--- config.mk ---
export PLATFORM = ihp-sg13g2
export DESIGN_NAME = tff_sync_down_timer
export DESIGN_NICKNAME = d
export VERILOG_FILES = /design/src/rtl/tff_sync_down_timer.sv
export SDC_FILE = /design/constraint.sdc
export NUM_CORES = 1
export LEC_CHECK = 0
export ABC_AREA = 1
export BUFFER_PORTS_ARGS = -buffer_cell sg13g2_buf_4
export CAP_MARGIN = 30
export CORE_AREA = 30 30 93 96
export CTS_BUF_LIST = sg13g2_buf_2
export DETAILED_ROUTE_END_ITERATION = 7
export DIE_AREA = 0 0 123 126
export PLACE_DENSITY = 0.59
export SLEW_MARGIN = 20
export SYNTH_ARGS = -nofsm -noshare
export SYNTH_HDL_FRONTEND = slang
export SYNTH_SLANG_ARGS = --single-unit
--- constraint.sdc ---
create_clock -name clk -period 1.55 [get_ports clk]
set_input_delay 0.2325 -clock clk [delete_from_list [all_inputs] [get_ports clk]]
set_output_delay 0.2325 -clock clk [all_outputs]
set_load 0.05 [all_outputs]
--- src/rtl/tff_sync_down_timer.sv ---
// Loadable synchronous down timer built from T-type count bits, with terminal-count pulse,
// auto-reload and IDLE/RUN/DONE run control. Define TIMER_PRESCALE_EN to divide the count tick by PRESCALE.
module tff_sync_down_timer #(
  parameter int unsigned WIDTH    = 4,
  parameter int unsigned PRESCALE = 4
) (
  input  logic             clk,
  input  logic             rst,
  input  logic             load,
  input  logic [WIDTH-1:0] load_val,
  input  logic             start,
  input  logic             stop,
  input  logic             auto_reload,
  output logic [WIDTH-1:0] q,
  output logic [WIDTH-1:0] qbar,
  output logic             tc,
  output logic             busy,
  output logic             done
);

  typedef enum logic [1:0] {
    ST_IDLE = 2'd0,
    ST_RUN  = 2'd1,
    ST_DONE = 2'd2
  } state_e;

  state_e           state_q, state_d;
  logic [WIDTH-1:0] cnt_q, cnt_d;
  logic [WIDTH-1:0] rel_q, rel_d;
  logic [WIDTH-1:0] t_en;
  logic             borrow;
  logic             tc_d;
  logic             tick;
  logic             is_run;

  if (PRESCALE < 2) begin : g_prescale_chk
    $error("PRESCALE must be >= 2");
  end

  assign is_run = (state_q == ST_RUN);

`ifdef TIMER_PRESCALE_EN
  localparam int unsigned PW = $clog2(PRESCALE);

  logic [PW-1:0] pre_q, pre_d;

  // Tick on the PRESCALE-th RUN cycle; any control event or non-RUN cycle restarts the divider.
  assign tick = is_run && (pre_q == PW'(PRESCALE - 1));

  always_comb begin
    pre_d = pre_q + PW'(1);
    if (load || stop || start || !is_run || tick) begin
      pre_d = '0;
    end
  end

  always_ff @(posedge clk or posedge rst) begin
    if (rst) begin
      pre_q <= '0;
    end else begin
      pre_q <= pre_d;
    end
  end
`else
  assign tick = is_run;
`endif

  // Bit i toggles when every lower bit is zero; suppressed at zero so the count never wraps.
  always_comb begin
    t_en   = '0;
    borrow = tick && (cnt_q != '0);
    for (int i = 0; i < int'(WIDTH); i++) begin
      t_en[i] = borrow;
      borrow  = borrow & ~cnt_q[i];
    end
  end

  // Control priority: load > stop > start > counting.
  always_comb begin
    state_d = state_q;
    cnt_d   = cnt_q;
    rel_d   = rel_q;
    tc_d    = 1'b0;
    if (load) begin
      cnt_d = load_val;
      rel_d = load_val;
      if (stop || !is_run) begin
        state_d = ST_IDLE;
      end
    end else if (stop) begin
      if (is_run) begin
        state_d = ST_IDLE;
      end
    end else if (start && !is_run) begin
      state_d = ST_RUN;
      if (state_q == ST_DONE) begin
        cnt_d = rel_q;
      end
    end else if (tick) begin
      if (cnt_q != '0) begin
        cnt_d = cnt_q ^ t_en;
      end else begin
        tc_d = 1'b1;
        if (auto_reload) begin
          cnt_d = rel_q;
        end else begin
          state_d = ST_DONE;
        end
      end
    end
  end

  always_ff @(posedge clk or posedge rst) begin
    if (rst) begin
      state_q <= ST_IDLE;
      cnt_q   <= '0;
      rel_q   <= '0;
      tc      <= 1'b0;
      busy    <= 1'b0;
      done    <= 1'b0;
    end else begin
      state_q <= state_d;
      cnt_q   <= cnt_d;
      rel_q   <= rel_d;
      tc      <= tc_d;
      busy    <= (state_d == ST_RUN);
      done    <= (state_d == ST_DONE);
    end
  end

  assign q    = cnt_q;
  assign qbar = ~cnt_q;

endmodule
Word-level counts from Yosys, hierarchy flattened:

Cells that the tools add are included.
Widths: inputs -> output; s select.

* add/sub/neg operators: 0
* multipliers: 0
* div/mod/pow operators: 0
* magnitude comparators: 0
* equal/unequal tests: 6
* shift operators: 0
* muxes and demuxes: 20
* bitwise logic cells: 8
* reductions and logical operators: 8

Operators by type and width (number)
* $mux 4: 7
* $mux 2: 8
* $reduce_bool 4->1: 2
* $mux 1: 5
* $eq 2x1->1 const B: 2
* $eq 2x2->1 const B: 2
* $not 4->4: 1
* $reduce_and 4->1: 1
* $xor 4x4->4: 1
* $and 1x1->1: 3
* $ne 3x2->1 const B: 1
* $not 1->1: 3
* $reduce_bool 3->1: 1
* $logic_and 1x1->1: 2
* $ne 2x2->1 const B: 1
* $logic_not 1->1: 1
* $logic_or 1x1->1: 1

* register bits after elaboration: 13
* latch bits: 0
* RAM bits: 0
* ROM bits: 0
* input bits: 10
* word-level logic and storage cells: 48
* memories: 0

Depth between registers and ports, before layout:

Gate-level depths: netlist of run 1.

* depth after elaboration: 11
* depth in mapped cells: 9
* mapped depth without buffers: 9

Least setup slack after synthesis of run 1:

OpenSTA, ideal clock, no wires.

* path kind: register to register
* start: reg cnt_q[2] (netlist: q[2])
* end: reg cnt_q[2] (netlist: q[2])
* setup time: 0.118 ns
* data arrival time: 0.946 ns
* slack: 0.485 ns
* stages on the path, launching flop included: 8
* clock period less this slack: 1.065 ns
* path through: dfrbpq_1 inv_1 nand4_1 nand2_1 nand2_1 nand2_1 nand2_1 nand2_1

* longest elaborated chain between the ends: 10
* elaborated cells on any way between the ends: 12

Ends and longest elaborated chain
* start: declaration: line 28 `logic [WIDTH-1:0] cnt_q, cnt_d;`
* start signal: assignment: line 123 `cnt_q <= cnt_d;`
* $reduce_bool 4->1: line 71, 100
* $logic_and 1x1->1: line 71 `borrow = tick && (cnt_q != '0);`
* $and 1x1->1 (2 in a row): line 74 `borrow = borrow & ~cnt_q[i];`
* $xor 4x4->4: line 101 `cnt_d = cnt_q ^ t_en;`
* $mux 4: line 100 `if (cnt_q != '0) begin`
* $mux 4: line 99 `end else if (tick) begin`
* $mux 4: line 94 `end else if (start && !is_run) begin`
* $mux 4: line 90 `end else if (stop) begin`
* $mux 4: line 84 `if (load) begin`

Parallel ways exist; a longest one is shown, timed or not. The select of a mux whose other input is x is not followed.
A chain may end at the register's enable or synchronous reset.

Worst setup path after layout of run 1:

* start: reg cnt_q[0] (netlist: q[0])
* end: reg done

* longest elaborated chain between the ends: 7

Ends and longest elaborated chain
* $reduce_bool 4->1: line 100
* $mux 2: line 100
* $mux 2: line 99
* $mux 2: line 94
* $mux 2: line 90
* $mux 2: line 84
* named net state_d[1]: line 27 `state_e state_q, state_d;`
* $eq 2x2->1: line 127 `done <= (state_d == ST_DONE);`
* end signal: assignment: line 127
* end: declaration: line 18 `output logic done`

The timed path passes the listed nets, and every way through them passes these cells.

==> flow_summary.toml, run 1 <==
[timing]
maxSlewViolCount = 0
setup_viol = 0
worst_slew_pin_slew_ns = 0.216
drv_fanout = 0
finalCritPeriodShare_pct = 62.7
rsz0062_at_grt = "false"
finClkSkew_ns = 0.00565
whs_ns = 0.231
setup_tns_ns = 0
hold_violations = 0
period_minus_slack_ns = 0.971
fmax_mhz = 1030
slew_headroom_pct = 91.4

[setup_path]
worstSetupPathType = "reg -> reg"
cp.required_ns = 1.61
ff2ff_setup_slack_ns = 0.58
endpoint_kind = "flop"
crit_end = "done"
rr_startpoint = "q[0]"
worst-endpoint-arrival_ns = 1.03
startpoint_type = "flop"
reg2reg_to = "done"
startpoint = "q[0]"
crit_fanout = 6
r2r_cells = 6

[floorplan]
die_w_um = 123
die_area_mm2 = 0.0155
initial_core_util_pct = 32.2
ios = 21
coreArea_mm2 = 0.00401
die_y_um = 126
row_count = 17
tapCellCount = 0

[clock_tree]
cts_setup_buffers = 0
clock_path_buffers = 2
cts_sinks = 13
cts_root_buf = "buf_2"
cts_buffers = 3
clk_latency_ns = 0.18
cts_resized = 0
path_clk_slew_ns = 0.08
ctsHoldBuffers = 0
htreeDepth = 1
cts_tree = "done"

[place]
gp_congestion = 0.496
port_buffers = 20
dpl_cell_area_mm2 = 0.00159
hpwl_mm = 2.17
dp_cells = 113

[job]
cap_viol_max_count = 0

[drt]
vias_per_cell = 5.45
wl_mm = 2.64
routedWlPerCell_um = 22.6
final_antenna_net_count = 0
drt_first_pass_iters = 3
drc = 0
drtIter0Drc = 18
via_count = 638

[grt]
overflow = 0
grt_pass1_vias = 706
antenna_found_initial = 0
grt_max_degree = 9
grt_pass1_wl_mm = 4.38
grtUsageTotal_pct = 2.61

[power]
power_mw = 0.857
power_density_mw_per_mm2 = 529
peakVddDrop_v = 0.00260
seqPwrFrac_pct = 59.4
p_int_mw = 0.614
p_leak_nw = 155
switching_share_pct = 28.2
p_clk_share_pct = 12.9
p_sw_mw = 0.242
p_comb_share_pct = 27.8

[synth]
ys_seq_area_share_pct = 49.4
synth_largest_area_cell = "dfrbpq_1"
synth_nets = 102
synth_area_per_cell_um2 = 14.0
yosys.area.top_type_share_pct = 49.4
ys_warn_count = 1
syn_area_mm2 = 0.00129
ys_seq_elements = 13
ys_types = 18
netlist_top_cells_area = "dfrbpq_1 49%, nand2_1 9.6%, inv_1 7.6%"
synthCells = 92

[run_status]
status = "finished, final reports clean"

[finish]
nNetsFinal = 128
n_antenna_cell = 0
fill_cells = 267
area_delta_synth_final_pct = 25.6
final_cell_area_mm2 = 0.00162
final_cells = 117
regArea_um2 = 637
multi_input_area_um2 = 532
drive_gt1_share_pct = 30.8

[hold_path]
hp-class = "in -> reg"
==> stage by stage <==
stage	setup slack (ns)	utilization [%]
6_report	0.579	40.4
5_1_grt	0.459	40.4
4_1_cts	0.560	40.4
3_5_place_dp	0.577	39.6
3_3_place_gp	0.581	39.6
2_1_floorplan	0.485	-
==> how the worst min path moves through the flow <==
stage                 from    endpoint  cells after the start
3_3_place_gp      rel_q[1]    rel_q[1]                      2
4_1_cts        load_val[1]    rel_q[1]                      3
3_5_place_dp      rel_q[0]    rel_q[0]                      2
6_report       load_val[1]    rel_q[1]                      3
2_1_floorplan     rel_q[0]    rel_q[0]                      2
5_1_grt               load  state_q[1]                      2
==> layout by cell type (no fill, tap or decap), drive strengths merged <==
cell | synthesis | final
buf | 1 | 25
nor2b | 2 | 2
nand3 | 9 | 9
nand2 | 19 | 19
nor3 | 3 | 3
a21oi | 7 | 7
inv | 20 | 21
dfrbpq | 13 | 13
a22oi | 1 | 1
nor2 | 7 | 7
nand4 | 2 | 2
o21ai | 8 | 8
==> state kept, by name, summed over array words and instances (netlist names) <==
register	cells
rel_q	4
tc	1
busy	1
done	1
state_q	2
q	4
==> routing by layer <==
metal   wire length (um)  track usage, %
Metal2              1460            6.93
Metal3              1140            3.89
Metal4                44               0
Metal5                 0               0
==> cell families (layout without fill, tap and decap cells) <==
logic type / Yosys count / in the layout / share of synthesized area, %
AOI/OAI and AO/OA: 16 / 16 / 12.2
and+or+nand+nor: 42 / 42 / 29.0
buffers and inverters: 21 / 46 / 9.42
DFF: 13 / 13 / 49.4
==> layout make-up <==
class                           instances  share of cell area, %
Clock buffer                            3                   1.68
Clock inverter                          1                  0.336
Inverter                               20                   6.94
Multi-Input combinational cell         58                   32.8
Sequential cell                        13                   39.3
Timing Repair Buffer                   22                   18.9
==> cells in the mapped netlist (all sizes together) <==
| library cell | instances |
|---|---|
| nand3 | 9 |
| nand2 | 19 |
| buf | 1 |
| nor3 | 3 |
| nand4 | 2 |
| a21oi | 7 |
| a22oi | 1 |
| o21ai | 8 |
| dfrbpq | 13 |
| nor2b | 2 |
| nor2 | 7 |
| inv | 20 |
==> critical path: stages, from the launching register on <==
cell and delay (ns):
dfrbpq_1 0.24, nor2_2 0.09, nand2_2 0.12, nor2_2 0.11
a21oi_2 0.08, nor3_2 0.10, nor2b_2 0.12
==> power by group through the flow <==
stage               Clock [mW]  Sequential (mW)  Combinational [mW]
global placement             0            0.519               0.241
global route             0.130            0.511               0.262
CTS                      0.118            0.509               0.243
floorplan                    0            0.553               0.113
detailed placement           0            0.518               0.241
finish                   0.110            0.508               0.238
No activity file was read; power rests on OpenSTA's default activity.
==> run 2, diff against run 1 <==
==> constraint.sdc (replaced) <==
create_clock -name clk -period 0.95 [get_ports clk]
set_input_delay 0.1425 -clock clk [delete_from_list [all_inputs] [get_ports clk]]
set_output_delay 0.1425 -clock clk [all_outputs]
set_load 0.05 [all_outputs]
==> flow_summary.toml, run 2 (synthesis results as in run 1) <==
[power]
switching_share_pct = 29.0
p_comb_share_pct = 30.3
p_leak_nw = 148
p_clk_share_pct = 12.7
p_sw_mw = 0.426
power_density_mw_per_mm2 = 825
seqPwrFrac_pct = 57.0
p_int_mw = 1.04
peakVddDrop_v = 0.00465

[finish]
final_common_cell = "buf_4"
most-common-layout-cells = "20 x buf_4, 15 x inv_1, 12 x nand2_1, 12 x buf_1, 9 x nand3_1"
nNetsFinal = 140
drive_gt1_share_pct = 42.6
area_delta_synth_final_pct = 37.8
final_cells = 129
fill_cells = 253
n_antenna_cell = 0

[grt]
antenna_found_initial = 0
grt_pass1_wl_mm = 4.60
grt_pass1_vias = 724
grtUsageTotal_pct = 2.67
overflow = 0
grt_max_degree = 9

[timing]
maxSlewViolCount = 0
setup_viol = 0
slew_headroom_pct = 92.7
hold_violations = 0
drv_fanout = 0
finalCritPeriodShare_pct = 97.4
rsz0062_at_grt = "true"
period_minus_slack_ns = 0.925
worst_slew_pin_slew_ns = 0.184
fmax_mhz = 1080
setup_tns_ns = 0
finClkSkew_ns = 0.00404

[drt]
drtIter0Drc = 33
routedWlPerCell_um = 22.4
final_antenna_net_count = 0
via_count = 704
wl_mm = 2.89
drc = 0
vias_per_cell = 5.46
drt_first_pass_iters = 4

[floorplan]
initial_core_util_pct = 32.2
tapCellCount = 0
die_y_um = 126
row_count = 17
die_area_mm2 = 0.0155
ios = 21
coreArea_mm2 = 0.00401
die_w_um = 123

[place]
hpwl_mm = 2.24
gp_congestion = 0.496
port_buffers = 20
dp_cells = 116

[setup_path]
cpMaxStageDelayCell = "dfrbpq_2"
cp.required_ns = 1.02
worstSetupPathType = "reg -> reg"
max_stage_delay_ns = 0.22
startpoint_type = "flop"
endpoint_kind = "flop"
critPathTopFamily = "simple AND/OR/NAND/NOR gates"
crit_fanout = 3
path_cells = "inv_2 -> nor3_2 -> nand4_1 -> buf_1 -> a21oi_2 -> o21ai_1"
worst-endpoint-arrival_ns = 1.00
path_buf_inv = 2

[hold_path]
hp-class = "in -> reg"

[clock_tree]
clock_path_buffers = 2
clk_latency_ns = 0.18
path_clk_slew_ns = 0.08
cts_tree = "done"
ctsHoldBuffers = 0
cts_buffers = 3
cts_root_buf = "buf_2"
htreeDepth = 1
cts_sinks = 13

[run_status]
status = "finished, final reports clean"

[job]
cap_viol_max_count = 0
-- run 2: cell type report --
cell class                 count  area [um^2]  share of cell area, %
sequential                    13          648                   36.4
multi-input combinational     58          564                   31.7
timing repair buffer          34          410                   23.1
inverter                      20          123                   6.94
clock buffer                   3         27.2                   1.53
clock inverter                 1         5.44                  0.306
-- run 2: path summary, 6_finish.rpt --
path                             start    endpoint  slack [ns]  depth (start not counted)
setup / recovery            state_q[0]        q[3]        0.02                          6
hold / removal             load_val[0]    rel_q[0]        0.14                          3
setup reg to reg            state_q[0]        q[3]        0.02                          6
hold reg to reg               rel_q[0]    rel_q[0]        0.31                          2
max in group asynchronous          rst          tc        0.52                          3
min in group asynchronous          rst  state_q[0]        0.31                          2
-- run 2: power by group through the flow --
stage / Combinational [mW] / Sequential [mW] / Clock [mW]
2_1_floorplan: 0.186 / 0.906 / 0
3_3_place_gp: 0.410 / 0.846 / 0
3_5_place_dp: 0.409 / 0.847 / 0
4_1_cts: 0.411 / 0.831 / 0.195
5_1_grt: 0.484 / 0.840 / 0.217
6_report: 0.444 / 0.837 / 0.186
-- run 2: repair_timing --
action | 4_1_cts | 5_1_grt
setup endpoints to repair | 0 | 6
resized for setup | 0 | 17
setup buffers | 0 | 9
-- run 2: layer usage --
metal	routed length (um)	global-route usage [%]	up-vias
Metal2	1550	7.17	310
Metal5	0	0	-
Metal1	-	-	378
Metal4	72	0	0
Metal3	1270	3.94	16
-- run 2: worst register-to-register path, stage delays in order (launching register included) --
cell	delay, ns
dfrbpq_2	0.22
inv_2	0.04
nor3_2	0.12
nand4_1	0.18
buf_1	0.12
a21oi_2	0.08
o21ai_1	0.06
-- run 2: per-stage QoR --
stage,area (um^2),utilization (%),hold slack [ns],power [mW],worst slack (ns)
final,1780,44.3,0.144,1.47,0.0248
after global placement,1630,40.6,0.281,1.26,0.0199
after detailed placement,1630,40.6,0.282,1.26,0.0291
after global routing,1780,44.3,0.126,1.54,-0.0343
after floorplan,1300,-,0.250,1.09,-0.0188
after CTS,1660,41.4,0.131,1.44,0.00707
==> run 3, diff against run 2 <==
==> constraint.sdc (replaced) <==
create_clock -name clk -period 1.05 [get_ports clk]
set_input_delay 0.1575 -clock clk [delete_from_list [all_inputs] [get_ports clk]]
set_output_delay 0.1575 -clock clk [all_outputs]
set_load 0.05 [all_outputs]
==> flow_summary.toml, run 3 (synthesis results as in run 1) <==
[grt]
grt_max_degree = 9
antenna_found_initial = 0
grt_pass1_wl_mm = 4.13
grtUsageTotal_pct = 2.42
grt_pass1_vias = 694
overflow = 0

[hold_path]
hold_path_depth = 2
hp-class = "in -> reg"

[timing]
finalCritPeriodShare_pct = 89.8
setup_tns_ns = 0
period_minus_slack_ns = 0.943
setup_viol = 0
hold_violations = 0
worst_slew_pin_slew_ns = 0.179
drv_fanout = 0
finClkSkew_ns = 0.0121
slew_headroom_pct = 92.9
fmax_mhz = 1060
rsz0062_at_grt = "false"
maxSlewViolCount = 0
setup_slack_ns = 0.107

[clock_tree]
cts_root_buf = "buf_2"
clk_latency_ns = 0.18
cts_sinks = 13
cts_tree = "done"
path_clk_slew_ns = 0.08
cts_buffers = 3
htreeDepth = 1
clock_path_buffers = 2
ctsHoldBuffers = 0

[setup_path]
crit_end = "done"
ff2ff_setup_slack_ns = 0.11
r2r_cells = 6
path_cells = "nor2_2 -> nand2_2 -> nor2_2 -> a21oi_2 -> nor3_2 -> nor2b_2"
cpMaxStageDelayCell = "dfrbpq_1"
cp.required_ns = 1.10
path_common_cell = "nor2_2"
rr_startpoint = "q[3]"
max_stage_delay_ns = 0.22
crit_fanout = 6
startpoint_type = "flop"
worst-endpoint-arrival_ns = 1.00
startpoint = "q[3]"
reg2reg_to = "done"
worstSetupPathType = "reg -> reg"
endpoint_kind = "flop"

[power]
power_density_mw_per_mm2 = 772
p_leak_nw = 155
peakVddDrop_v = 0.00343

[floorplan]
row_count = 17
die_area_mm2 = 0.0155
ios = 21
coreArea_mm2 = 0.00401
initial_core_util_pct = 32.2
die_w_um = 123
die_y_um = 126
tapCellCount = 0

[finish]
final_common_cell = "buf_4"
final_cell_area_mm2 = 0.00166
drive_gt1_share_pct = 33.6
area_delta_synth_final_pct = 28.4
n_antenna_cell = 0
most-common-layout-cells = "20 x buf_4, 17 x inv_1, 17 x nand2_1, 11 x dfrbpq_1, 9 x nand3_1"
nNetsFinal = 130

[job]
cap_viol_max_count = 0

[place]
dp_slack_ns = 0.0973
gp_congestion = 0.496
dpl_cell_area_mm2 = 0.00162
port_buffers = 20
hpwl_mm = 2.17

[drt]
drc = 0
via_count = 668
final_antenna_net_count = 0
drt_first_pass_iters = 4
vias_per_cell = 5.61
drtIter0Drc = 27
routedWlPerCell_um = 22.2
wl_mm = 2.64

[run_status]
status = "finished, final reports clean"
run 3: routing by layer:
layer / wire length, um / share of wire, % / GRT usage [%]
Metal5: 0 / 0 / 0
Metal2: 1470 / 56 / 6.36
Metal3: 1140 / 43 / 3.67
Metal4: 36 / 1.4 / 0
run 3: how the worst min path moves through the flow:
| stage | slack, ns | endpoint | start |
|---|---|---|---|
| final | 0.15 | tc | load |
| after CTS | 0.15 | tc | load |
| after global routing | 0.14 | tc | load |
| after detailed placement | 0.28 | rel_q[0] | rel_q[0] |
| after global placement | 0.28 | rel_q[1] | rel_q[1] |
| after floorplan | 0.26 | rel_q[1] | load |
run 3: where the power goes:
| group | switching [mW] | internal, mW | total (mW) |
|---|---|---|---|
| registers | 0.0307 | 0.727 | 0.758 |
| logic | 0.231 | 0.128 | 0.359 |
| clock network | 0.103 | 0.0605 | 0.163 |
| total | 0.364 | 0.915 | 1.28 |
run 3: repair_timing:
| action | in CTS | in global routing |
|---|---|---|
| gates resized for setup | 0 | 2 |
| setup buffers | 0 | 0 |
| endpoints found under the setup margin | 0 | 2 |
run 3: area by class of cell:
| class | instances | area [um^2] |
|---|---|---|
| multi-input cells | 58 | 532 |
| repair buffers | 24 | 336 |
| clock buffers | 3 | 27.2 |
| clock inverters | 1 | 5.44 |
| flip-flops and latches | 13 | 640 |
| inverters | 20 | 116 |
| fillers | 259 | 2350 |
run 3: per-stage QoR:
stage	cells	hold slack [ns]	utilization [%]	total power, mW
floorplan	92	0.265	-	0.986
global placement	115	0.284	40.4	1.13
detailed placement	115	0.285	40.4	1.13
CTS	119	0.146	41.2	1.29
global route	119	0.141	41.3	1.34
finish	119	0.154	41.3	1.28
run 3: critical path: cells and delay by family, from the launching register on:
family / cells / cell delay, ns
AND/OR/NAND/NOR: 5 / 0.52
flip-flops: 1 / 0.22
AO/OA/AOI/OAI: 1 / 0.08
